**src/rtl/alu_cond_unit.sv**
```systemverilog
// rtl/alu_cond_unit.sv - ALU condition evaluation, flag register and skid-buffered output stage
module alu_cond_unit #(
  parameter int N     = 24,
  parameter int TAG_W = 4
) (
  input  logic             clk,
  input  logic             rst,
  input  logic             in_valid,
  output logic             in_ready,
  input  logic [N-1:0]     in_result,
  input  logic [3:0]       in_flags,
  input  logic [3:0]       in_cond,
  input  logic             in_flag_write,
  input  logic [TAG_W-1:0] in_tag,
  input  logic             flush,
  output logic             out_valid,
  input  logic             out_ready,
  output logic [N-1:0]     out_result,
  output logic [TAG_W-1:0] out_tag,
  output logic             out_exec,
  output logic [3:0]       flags_q
);

  logic             skid_valid;
  logic [N-1:0]     skid_result;
  logic [TAG_W-1:0] skid_tag;
  logic             skid_exec;

  logic accept;
  logic pass;
  logic out_free;
  logic f_n, f_z, f_c, f_v;

  assign {f_n, f_z, f_c, f_v} = flags_q;
  assign accept   = in_valid & in_ready & ~flush;
  // Output register can take a new entry this cycle when empty or being drained.
  assign out_free = ~out_valid | out_ready;

  always_comb begin
    pass = 1'b0;
    case (in_cond)
      4'd0:  pass = f_z;
      4'd1:  pass = ~f_z;
      4'd2:  pass = f_c;
      4'd3:  pass = ~f_c;
      4'd4:  pass = f_n;
      4'd5:  pass = ~f_n;
      4'd6:  pass = f_v;
      4'd7:  pass = ~f_v;
      4'd8:  pass = f_c & ~f_z;
      4'd9:  pass = ~f_c | f_z;
      4'd10: pass = (f_n == f_v);
      4'd11: pass = (f_n != f_v);
      4'd12: pass = ~f_z & (f_n == f_v);
      4'd13: pass = f_z | (f_n != f_v);
      4'd14: pass = 1'b1;
      default: pass = 1'b0;
    endcase
  end

  always_ff @(posedge clk or negedge rst) begin
    if (!rst) begin
      out_valid   <= 1'b0;
      out_result  <= '0;
      out_tag     <= '0;
      out_exec    <= 1'b0;
      skid_valid  <= 1'b0;
      skid_result <= '0;
      skid_tag    <= '0;
      skid_exec   <= 1'b0;
      in_ready    <= 1'b1;
      flags_q     <= 4'b0000;
    end else begin
      if (accept && pass && in_flag_write)
        flags_q <= in_flags;

      if (flush) begin
        out_valid  <= 1'b0;
        skid_valid <= 1'b0;
        in_ready   <= 1'b1;
      end else if (out_free) begin
        if (skid_valid) begin
          out_valid  <= 1'b1;
          out_result <= skid_result;
          out_tag    <= skid_tag;
          out_exec   <= skid_exec;
          if (accept) begin
            skid_result <= in_result;
            skid_tag    <= in_tag;
            skid_exec   <= pass;
          end else begin
            skid_valid <= 1'b0;
            in_ready   <= 1'b1;
          end
        end else begin
          out_valid <= accept;
          if (accept) begin
            out_result <= in_result;
            out_tag    <= in_tag;
            out_exec   <= pass;
          end
        end
      end else if (accept) begin
        // Output stalled; accept implies the skid entry is empty.
        skid_valid  <= 1'b1;
        skid_result <= in_result;
        skid_tag    <= in_tag;
        skid_exec   <= pass;
        in_ready    <= 1'b0;
      end
    end
  end

endmodule

```
**config.mk**
```make
export PLATFORM = ihp-sg13g2
export DESIGN_NAME = alu_cond_unit
export DESIGN_NICKNAME = d
export VERILOG_FILES = /design/src/rtl/alu_cond_unit.sv
export SDC_FILE = /design/constraint.sdc
export NUM_CORES = 1
export LEC_CHECK = 0
export ABC_AREA = 1
export BUFFER_PORTS_ARGS = -buffer_cell sg13g2_buf_2
export CORE_MARGIN = 25
export CORE_UTILIZATION = 25
export DETAILED_ROUTE_END_ITERATION = 7
export SLEW_MARGIN = 25
export SYNTH_ARGS = -nofsm -noshare
export SYNTH_HDL_FRONTEND = slang
export SYNTH_SLANG_ARGS = --single-unit
```
**constraint.sdc**
```tcl
create_clock -name clk -period 1 [get_ports clk]
set_clock_uncertainty 0.15 [all_clocks]
set_input_delay 0 -clock clk [delete_from_list [all_inputs] [get_ports clk]]
set_output_delay 0 -clock clk [all_outputs]
set_load 0.05 [all_outputs]
```
# == Yosys cells after proc, flatten, opt, wreduce, memory -nomap -nowiden ==
# Index checks and enable logic that the tools add are counted.
# classes
n_eq_ne,19
muxes,29
bitwise,13
reduce_logical,9
# ops
operator,n
$mux 24,5
$eq 4x4->1 const B,7
$mux 4,5
$mux 1,18
$eq 4x3->1 const B,4
$pmux 1 s15,1
$eq 4x2->1 const B,2
$ne 3x3->1 const B,2
$not 1->1,6
$reduce_and 3->1,2
$and 1x1->1,4
$eq 4x1->1 const B,1
$logic_not 4->1,1
$reduce_bool 2->1,2
$or 1x1->1,3
$reduce_bool 3->1,1
$logic_and 1x1->1,2
$ne 2x2->1 const B,1
$reduce_and 2->1,1
$eq 1x1->1,1
$ne 1x1->1,1
# word_totals
ff_bits,65
output_inout_bits,35

# == Depth between registers and ports, before layout ==
# Gate-level depths: netlist of the first run.
# logic_depth
ltp_word,6
depth_mapped,11

# == Worst setup path before layout of the first run ==
# No wires, ideal clock.
# synth_timing
kind,register -> register
start,reg flags_q[3]
end,reg flags_q[3]
arrival_time_ns,0.974
required_time_ns,0.732
slack_ns,-0.242
path_stages_with_launch,10
n_path_buf,0
period_less_slack_ns,1.242
path_cell_list,dfrbpq_1 xor2_1 nand2_1 nand3_1 nand3_1 nand2_2 nand2_2 nand2_2 nand2_1 nand2_1
# synth_between
elab_chain_len,5
word_cells_on_any_way,8
cone_classes,eq/ne: 2; mux: 1; bitwise: 3; reduce/logical: 2
# synth_lines
element,line,source
"start, declared",21,output logic [3:0] flags_q
"start signal, assigned",75,flags_q <= in_flags;
$ne 1x1->1 or $eq 1x1->1 (tied branches),-,
$or 1x1->1 or $and 1x1->1 (tied branches),"55, 54",
$pmux 1 s15 (*),41,case (in_cond)
$logic_and 1x1->1 (*) (2 in series),74,if (accept && pass && in_flag_write)
# Mark *: on every way between the ends. The rest lies on a longest branch, timed or not.
# A chain may end at the register's enable or synchronous reset.

# == Worst setup path after layout of the first run ==
# layout_timing
start,reg flags_q[3]
end,reg flags_q[2]
# The elaborated chain is that of the path after synthesis.

==> metrics.cfg, run 1 <==
[status]
status=complete, but fails checks
violations=fanout limit, setup timing

[cells_and_area]
diodes=0
fin_area_um2=8820
area_growth_syn_to_layout_pct=59.01
final_util_pct=40.34
fin_nets=552
fillers=1339
drive_above_1_share_pct=30.59

[route]
metal3WireLength_um=5264
firstDrtPassIters=4
dr.first_iter.drc_count=127
vias=2792
drt_wl_total_um=12410
via_per_inst=5.338
antenna_left=0
avgRoutedWirePerCell_um=23.72
metal2_length_um=6856
drc=0
wl_metal4_um=274

[floorplanning]
dieArea_um2=39580
fp.dieH_um=199.0
core_um2=21870
tap_cells=0
io_pins=77
start_util_pct=25.37
rows=39
die_w_um=199.0

[power_and_ir_drop]
p_leak_nw=896.9
cellPowerDensity_nw_per_um2=1106
ir_drop_uv=16770
p_total_mw=9.758

[logic_synthesis]
synth-compound-area-share_pct=10.47
seq_area_frac_synth_pct=57.41
yosys-top-cells-area=dfrbpq_1, nand2_1, o21ai_1
synth_comb_area_leader=simple AND/OR/NAND/NOR gates
yosysTopAreaCellShare_pct=57.41
synth_area_leader_cell=dfrbpq_1
muxShareOfSynthArea_pct=9.159
syn_area_um2=5547
synth.avg_cell_area_um2=17.01
synth-xor-area-share_pct=0.2617
synth_nets=368
ys_ff_latch=65
synth_warnings=1
synthSimpleGateAreaFrac_pct=15.64
synth_cells=326
ys_types=21

[clocking]
clockBufferDepth=2
cts_tree=built
cts-buffers-inserted=17
clk_pin_slew_worst_paths_ns=0.03
cts_max_level=4
worstSkewPairLatency_ns=0.29
clock-sinks=65
root_buffer=buf_8

[place]
dpl.hpwl_um=9529
place.gp.congestion=0.5260
portBuffers=76
placed_cell_area_um2=6737

[sta]
grt_setup_unrepaired=true
relSlewSlack_pct=90.67
setup_slack_ns=-0.1371
worst_pin_slew_ns=0.2340
drv_fanout=1
maxSlewViolCount=0
fin_crit_ns=1.137
post-route-period-util_pct=113.7
setup_viol=62
hold_ws_ns=0.04441
fmax_mhz=879.4
hold_viol_final=0

[critical_path]
crit_slowest_cell=dfrbpq_2
worstSetupPathType=flip-flop to flip-flop
worstSetupEndpointType=flip-flop
critPathMaxFanout=6
cp_common_cell=nand2_1
crit_chain=nand2_1 -> nand3_1 -> nand2_1 -> nand2_1 -> nor2b_1 -> nor2b_2 -> nand2_2 -> nand2_2 -> nand2_1 -> nand2_1
max_stage_delay_ns=0.20
startpoint_type=flip-flop
cp.required_ns=1.02
critPathArrivalTime_ns=1.16

[global_routing]
grt_max_degree=17
track_usage_pct=4.420
grt-ovfl-total=0
grt_pass1_vias=2935
antenna_found_initial=0
grt_pass1_wl_um=19580

[hold_path]
hold_class=input pin to flip-flop

[job]
maxCapViolations=0

==> where the power goes <==
part	internal [mW]	switching [mW]	total (mW)
Sequential	4.36	0.233	4.59
Combinational	0.752	1.01	1.76
Clock	2.43	0.967	3.40
==> placed cells by master (no fill, tap or decap), drive strengths merged <==
| cell type | netlist | routed |
|---|---|---|
| nand2 | 92 | 92 |
| dlygate4sd3 | 0 | 39 |
| nand3 | 13 | 13 |
| mux2 | 28 | 28 |
| nor2b | 2 | 2 |
| and2 | 1 | 1 |
| a21o | 1 | 1 |
| a21oi | 4 | 4 |
| buf | 15 | 158 |
| xor2 | 1 | 1 |
| dfrbpq | 65 | 65 |
| a221oi | 1 | 1 |
| nor2 | 3 | 3 |
| inv | 42 | 57 |
| nand2b | 1 | 1 |
| o21ai | 57 | 57 |
==> cells by family after synthesis <==
kind of cell / after synthesis
buf+inv: 57
simple gates: 112
flops: 65
mux: 28
compound gates: 63
xor+xnor: 1
==> through the flow <==
stage          setup slack [ns]  setup TNS (ns)  cells
2_1_floorplan           -0.1176         -0.5798    326
3_3_place_gp            -0.1051          -3.082    444
3_5_place_dp            -0.1304          -3.644    444
4_1_cts                 -0.1337          -2.929    524
5_1_grt                 -0.2165          -7.333    523
6_report                -0.1371          -2.688    523
==> what timing repair did <==
item / CTS / global route
gates cloned: 0 / 0
hold buffers: 39 / 0
setup buffers: 10 / 3
endpoints found under the hold margin: 77 / 0
pin swaps: 9 / 6
resized for setup: 40 / 20
endpoints found under the setup margin: 61 / 65
==> routing by layer <==
metal   track usage [%]  up-vias  part of all wire [%]
Metal5                0        -                 0.073
Metal4          0.04507        2                   2.2
Metal3            6.865       54                    42
Metal2            11.26     1248                    55
Metal1                -     1488                     -
==> worst max-delay path, delay by kind of cell (launching register included) <==
family / cells / cell delay (ns)
simple gates: 10 / 0.67
flops: 1 / 0.20
==> worst paths after layout <==
kind	startpoint	end	slack [ns]	cells after the start
setup / recovery	flags_q[3]$_DFFE_PN0P_	flags_q[2]$_DFFE_PN0P_	-0.14	10
hold / removal	in_cond[0]	out_exec$_DFFE_PN0P_	0.04	8
setup reg to reg	flags_q[3]$_DFFE_PN0P_	flags_q[2]$_DFFE_PN0P_	-0.14	10
hold reg to reg	skid_result[3]$_DFFE_PN0P_	skid_result[3]$_DFFE_PN0P_	0.14	2
max in group asynchronous	rst	out_result[1]$_DFFE_PN0P_	0.18	4
min in group asynchronous	rst	in_ready$_DFFE_PN1P_	0.22	3
==> area by class of cell <==
type	instances	area, um^2	share of cell area, %
clock buffers	17	749.3	8.496
clock inverters	15	81.65	0.9257
inverters	42	254.0	2.880
multi-input cells	204	2025	22.96
flip-flops and latches	65	3195	36.23
repair buffers	180	2515	28.51
==> Yosys cell counts, drive strengths merged <==
| master | instances |
|---|---|
| nor2 | 3 |
| dfrbpq | 65 |
| a21o | 1 |
| a21oi | 4 |
| and2 | 1 |
| nand2 | 92 |
| o21ai | 57 |
| nand2b | 1 |
| nor2b | 2 |
| xor2 | 1 |
| inv | 42 |
| buf | 15 |
| mux2 | 28 |
| nand3 | 13 |
| a221oi | 1 |
==> state kept, by name, indices dropped and copies added (netlist names) <==
signal,flops
flags_q,4
in_ready,1
out_exec,1
out_result,24
out_tag,4
out_valid,1
skid_exec,1
skid_result,24
skid_tag,4
skid_valid,1
Power figures use the tool's default switching activity.
==> inputs of run 2 (changes only) <==
--- a/config.mk
+++ b/config.mk
@@ -9,8 +9,9 @@
 export BUFFER_PORTS_ARGS = -buffer_cell sg13g2_buf_2
 export CORE_MARGIN = 25
 export CORE_UTILIZATION = 25
+export CTS_BUF_LIST = sg13g2_buf_16
 export DETAILED_ROUTE_END_ITERATION = 7
-export SLEW_MARGIN = 25
+export SLEW_MARGIN = 0
 export SYNTH_ARGS = -nofsm -noshare
 export SYNTH_HDL_FRONTEND = slang
 export SYNTH_SLANG_ARGS = --single-unit
==> metrics.cfg, run 2 (same netlist as run 1, synthesis figures left out) <==
[status]
status=complete, but fails checks
violations=hold timing, fanout limit, setup timing

[route]
firstDrtPassIters=4
drc=0
avgRoutedWirePerCell_um=23.83
drt_wl_total_um=12370
antenna_left=0
vias=2763
via_per_inst=5.324
dr.first_iter.drc_count=135

[power_and_ir_drop]
switchingPower_mw=2.211
internal_power_mw=7.603
ir_drop_uv=22020
combPwrFrac_pct=17.9
cellPowerDensity_nw_per_um2=1114
p_total_mw=9.814
pwr-share-seq_pct=46.8
p_leak_nw=898.6
p_clk_share_pct=35.3
swShare_pct=22.53

[sta]
drv_fanout=1
post-route-period-util_pct=113.6
relSlewSlack_pct=90.65
worst_pin_slew_ns=0.2344
fmax_mhz=880.3
setup_slack_ns=-0.1360
setup_viol=63
grt_setup_unrepaired=true
fin_crit_ns=1.136
hold_viol_final=1
hold_ws_ns=-0.02895
maxSlewViolCount=0

[critical_path]
cp.required_ns=0.94
regToRegStartpoint=flags_q[3]$_DFFE_PN0P_
startpoint_type=flip-flop
r2r_cells=10
worstSetupEndpointType=flip-flop
critPathArrivalTime_ns=1.08
worstSetupPathType=flip-flop to flip-flop
critPathMaxFanout=6
startpoint=flags_q[3]$_DFFE_PN0P_

[cells_and_area]
final_cell_mix=buf_2, nand2_1, dfrbpq_1
final_common_cell=buf_2
register_area_um2=3195
area_growth_syn_to_layout_pct=58.88
fin_nets=548
top_regs=out_result (24), skid_result (24)
multi_input_area_um2=2025
diodes=0
drive_above_1_share_pct=30.83
fillers=1335
fin_area_um2=8813

[hold_path]
hold_class=input pin to flip-flop
hold_start=out_ready
hold_depth=5

[floorplanning]
core_um2=21870
fp.dieH_um=199.0
dieArea_um2=39580
rows=39
die_w_um=199.0
io_pins=77
tap_cells=0
start_util_pct=25.37

[clocking]
cts-buffers-inserted=17
cts_tree=built
worstSkewPairLatency_ns=0.21
clockBufferDepth=2
clk_pin_slew_worst_paths_ns=0.02
root_buffer=buf_16
cts_max_level=4
clock-sinks=65
holdBufCountCts=35

[global_routing]
antenna_found_initial=0
grt_pass1_vias=2916
track_usage_pct=4.401
grt_pass1_wl_um=19420
grt-ovfl-total=0
grt_max_degree=17

[job]
maxCapViolations=0

[place]
portBuffers=76
dpl.hpwl_um=9529
place.gp.congestion=0.5260
placed_cell_area_um2=6737

[run 2: routing by layer]
| metal | vias up | global-route usage, % | routed length (um) |
|---|---|---|---|
| Metal3 | 50 | 6.900 | 5263 |
| Metal2 | 1232 | 11.12 | 6848 |
| Metal4 | 0 | 0.04507 | 255 |
| Metal1 | 1481 | - | - |
| Metal5 | - | 0 | 0 |
[run 2: layout make-up]
cell class	instances	area share, %
clock buffers	17	8.750
clock inverters	15	0.9265
inverters	42	2.882
multi-input cells	204	22.98
flip-flops and latches	65	36.26
repair buffers	176	28.21
[run 2: per-stage QoR]
stage          worst slack, ns  std cells  hold slack, ns  TNS (ns)  utilization [%]
6_report               -0.1360        519        -0.02895    -3.175            40.30
5_1_grt                -0.2157        519        -0.04843    -7.864            40.30
4_1_cts                -0.1328        520        -0.08570    -3.002            39.46
3_5_place_dp           -0.1304        444        0.001300    -3.644            30.81
3_3_place_gp           -0.1051        444       -0.006972    -3.082            30.81
2_1_floorplan          -0.1176        326        -0.09425   -0.5798                -
[run 2: worst paths after layout]
| kind | endpoint | slack, ns |
|---|---|---|
| setup / recovery | flags_q[2]$_DFFE_PN0P_ | -0.14 |
| hold / removal | in_ready$_DFFE_PN1P_ | -0.03 |
| setup reg to reg | flags_q[2]$_DFFE_PN0P_ | -0.14 |
| hold reg to reg | skid_result[3]$_DFFE_PN0P_ | 0.13 |
| max in group asynchronous | out_result[1]$_DFFE_PN0P_ | 0.10 |
| min in group asynchronous | in_ready$_DFFE_PN1P_ | 0.30 |
[run 2: critical path, stage by stage, from the launching register on]
cell and delay [ns]:
dfrbpq_2 0.20, nand2_1 0.05, nand3_1 0.12, nand2_1 0.06
nand2_1 0.05, nor2b_1 0.08, nor2b_2 0.06, nand2_2 0.10
nand2_2 0.06, nand2_1 0.05, nand2_1 0.04
[run 2: power groups by stage]
| stage | sequential, mW | clock (mW) | combinational (mW) |
|---|---|---|---|
| after floorplan | 5.06 | 0 | 0.515 |
| after global placement | 4.59 | 0 | 1.54 |
| after detailed placement | 4.62 | 0 | 1.57 |
| after CTS | 4.60 | 3.52 | 1.75 |
| after global routing | 4.66 | 3.65 | 1.89 |
| final | 4.60 | 3.46 | 1.76 |
[run 2: timing repair]
action	4_1_cts	5_1_grt
endpoints found under the hold margin	65	1
setup buffers	10	3
endpoints found under the setup margin	61	65
pin swaps	9	6
resized for setup	41	20
==> inputs of run 3 (changes only) <==
==> constraint.sdc (replaced) <==
create_clock -name clk -period 1.2 [get_ports clk]
set_clock_uncertainty 0.15 [all_clocks]
set_input_delay 0 -clock clk [delete_from_list [all_inputs] [get_ports clk]]
set_output_delay 0 -clock clk [all_outputs]
set_load 0.05 [all_outputs]
==> metrics.cfg, run 3 (same netlist as run 1, synthesis figures left out) <==
[route]
metal3WireLength_um=5065
drc=0
top_layer=Metal4
vias=2672
drt_wl_total_um=12380
metal2_length_um=7196
dr.first_iter.drc_count=117
wl_metal4_um=120
via_per_inst=5.323
antenna_left=0
firstDrtPassIters=4
avgRoutedWirePerCell_um=24.66

[status]
violations=fanout limit
status=complete, but fails checks

[sta]
hold_viol_final=0
setup_viol=0
worst_pin_slew_ns=0.2388
maxSlewViolCount=0
fin_tns_setup_ns=0
fin_crit_ns=1.195
fmax_mhz=837.1
relSlewSlack_pct=90.47
post-route-period-util_pct=99.55
hold_ws_ns=0.05313
drv_fanout=1
grt_setup_unrepaired=true

[place]
placed_cell_area_um2=6430
place.gp.congestion=0.5150
placed_cells=426
portBuffers=76
dpl.hpwl_um=9483

[global_routing]
grt-ovfl-total=0
antenna_found_initial=0
grt_pass1_wl_um=19400
grt_pass1_vias=2841
track_usage_pct=4.438
grt_max_degree=17

[critical_path]
startpoint_type=flip-flop
crit_family=simple AND/OR/NAND/NOR gates
crit_slowest_cell=dfrbpq_2
cp.required_ns=1.14
regToRegStartpoint=flags_q[3]$_DFFE_PN0P_
cp_common_cell=nand2_1
worstSetupPathType=flip-flop to flip-flop
critPathMaxFanout=6
crit_chain=buf_1 -> nand2_1 -> nand3_1 -> nand2_1 -> nand2_1 -> nor2b_1 -> nor2b_2 -> nand2_2 -> buf_1 -> nand2_1 -> o21ai_1
max_stage_delay_ns=0.20
regToRegSetupSlack_ns=0.005
r2r_end=skid_exec$_DFFE_PN0P_
cp-endpoint=skid_exec$_DFFE_PN0P_
worstSetupEndpointType=flip-flop
startpoint=flags_q[3]$_DFFE_PN0P_
worst-path-buf-inv=2
r2r_cells=11
critPathArrivalTime_ns=1.14
cp.depth=11

[power_and_ir_drop]
ir_drop_uv=13580
cellPowerDensity_nw_per_um2=1008
p_leak_nw=929.0
p_total_mw=8.056

[clocking]
clock-sinks=65
cts_tree=built
clockBufferDepth=2
cts_max_level=4
worstSkewPairLatency_ns=0.21
root_buffer=buf_16
cts-buffers-inserted=17
clk_pin_slew_worst_paths_ns=0.02

[cells_and_area]
fin_nets=531
final_cell_mix=buf_2, nand2_1, dfrbpq_1
fillers=1387
drive_above_1_share_pct=26.29
register_area_um2=3190
diodes=0
fin_area_um2=7992
stdcell_count=502
multi_input_area_um2=2001
area_growth_syn_to_layout_pct=44.10
top_regs=out_result (24), skid_result (24)
final_common_cell=buf_2

[floorplanning]
dieArea_um2=39580
start_util_pct=25.37
tap_cells=0
core_um2=21870
rows=39
fp.dieH_um=199.0
die_w_um=199.0
io_pins=77

[hold_path]
hold_class=input pin to flip-flop

[job]
maxCapViolations=0

## run 3: cell types whose count changed in the layout (fill, tap and decap cells not counted), sizes merged
cell | previous run | this run
buf | 158 | 139
dlygate4sd3 | 35 | 37
## run 3: area by class of cell
cell class | instances | area share (%)
Inverter | 42 | 2.997
Clock inverter | 15 | 1.022
Sequential cell | 65 | 39.91
Multi-Input combinational cell | 204 | 25.04
Timing Repair Buffer | 159 | 21.38
Clock buffer | 17 | 9.648
## run 3: worst reg2reg max path, delay by kind of cell (launching register included)
kind	cells	stage delay, ns
compound gates	1	0.04
buf+inv	2	0.16
flops	1	0.20
simple gates	8	0.53
## run 3: metrics by stage
step           util, %  setup slack [ns]
2_1_floorplan        -           0.01355
3_3_place_gp     29.41           0.04630
3_5_place_dp     29.41          -0.01763
4_1_cts          36.10           0.01862
5_1_grt          36.55          -0.08026
6_report         36.55          0.005378
## run 3: layer usage
| layer | GRT usage (%) | vias to the layer above |
|---|---|---|
| Metal4 | 0 | 0 |
| Metal2 | 11.73 | 1195 |
| Metal5 | 0 | - |
| Metal3 | 6.593 | 27 |
| Metal1 | - | 1450 |
## run 3: worst min-delay path by stage
stage	start	end	cells after the start
2_1_floorplan	flush	in_ready$_DFFE_PN1P_	1
3_3_place_gp	flush	in_ready$_DFFE_PN1P_	2
3_5_place_dp	flush	in_ready$_DFFE_PN1P_	2
4_1_cts	in_cond[3]	out_exec$_DFFE_PN0P_	7
5_1_grt	in_cond[3]	flags_q[3]$_DFFE_PN0P_	7
6_report	in_cond[3]	flags_q[0]$_DFFE_PN0P_	7
## run 3: timing repair
item                                   CTS  global route
endpoints found under the hold margin   68             0
setup buffers                            0             7
setup endpoints to repair               16            55
resized for setup                        2            17
pin swaps                                0             5
hold buffers                            37             0
## run 3: power breakdown
part	switching, mW	total [mW]	internal (mW)
combinational	0.823	1.35	0.529
clock	0.801	2.88	2.08
sequential	0.192	3.83	3.63
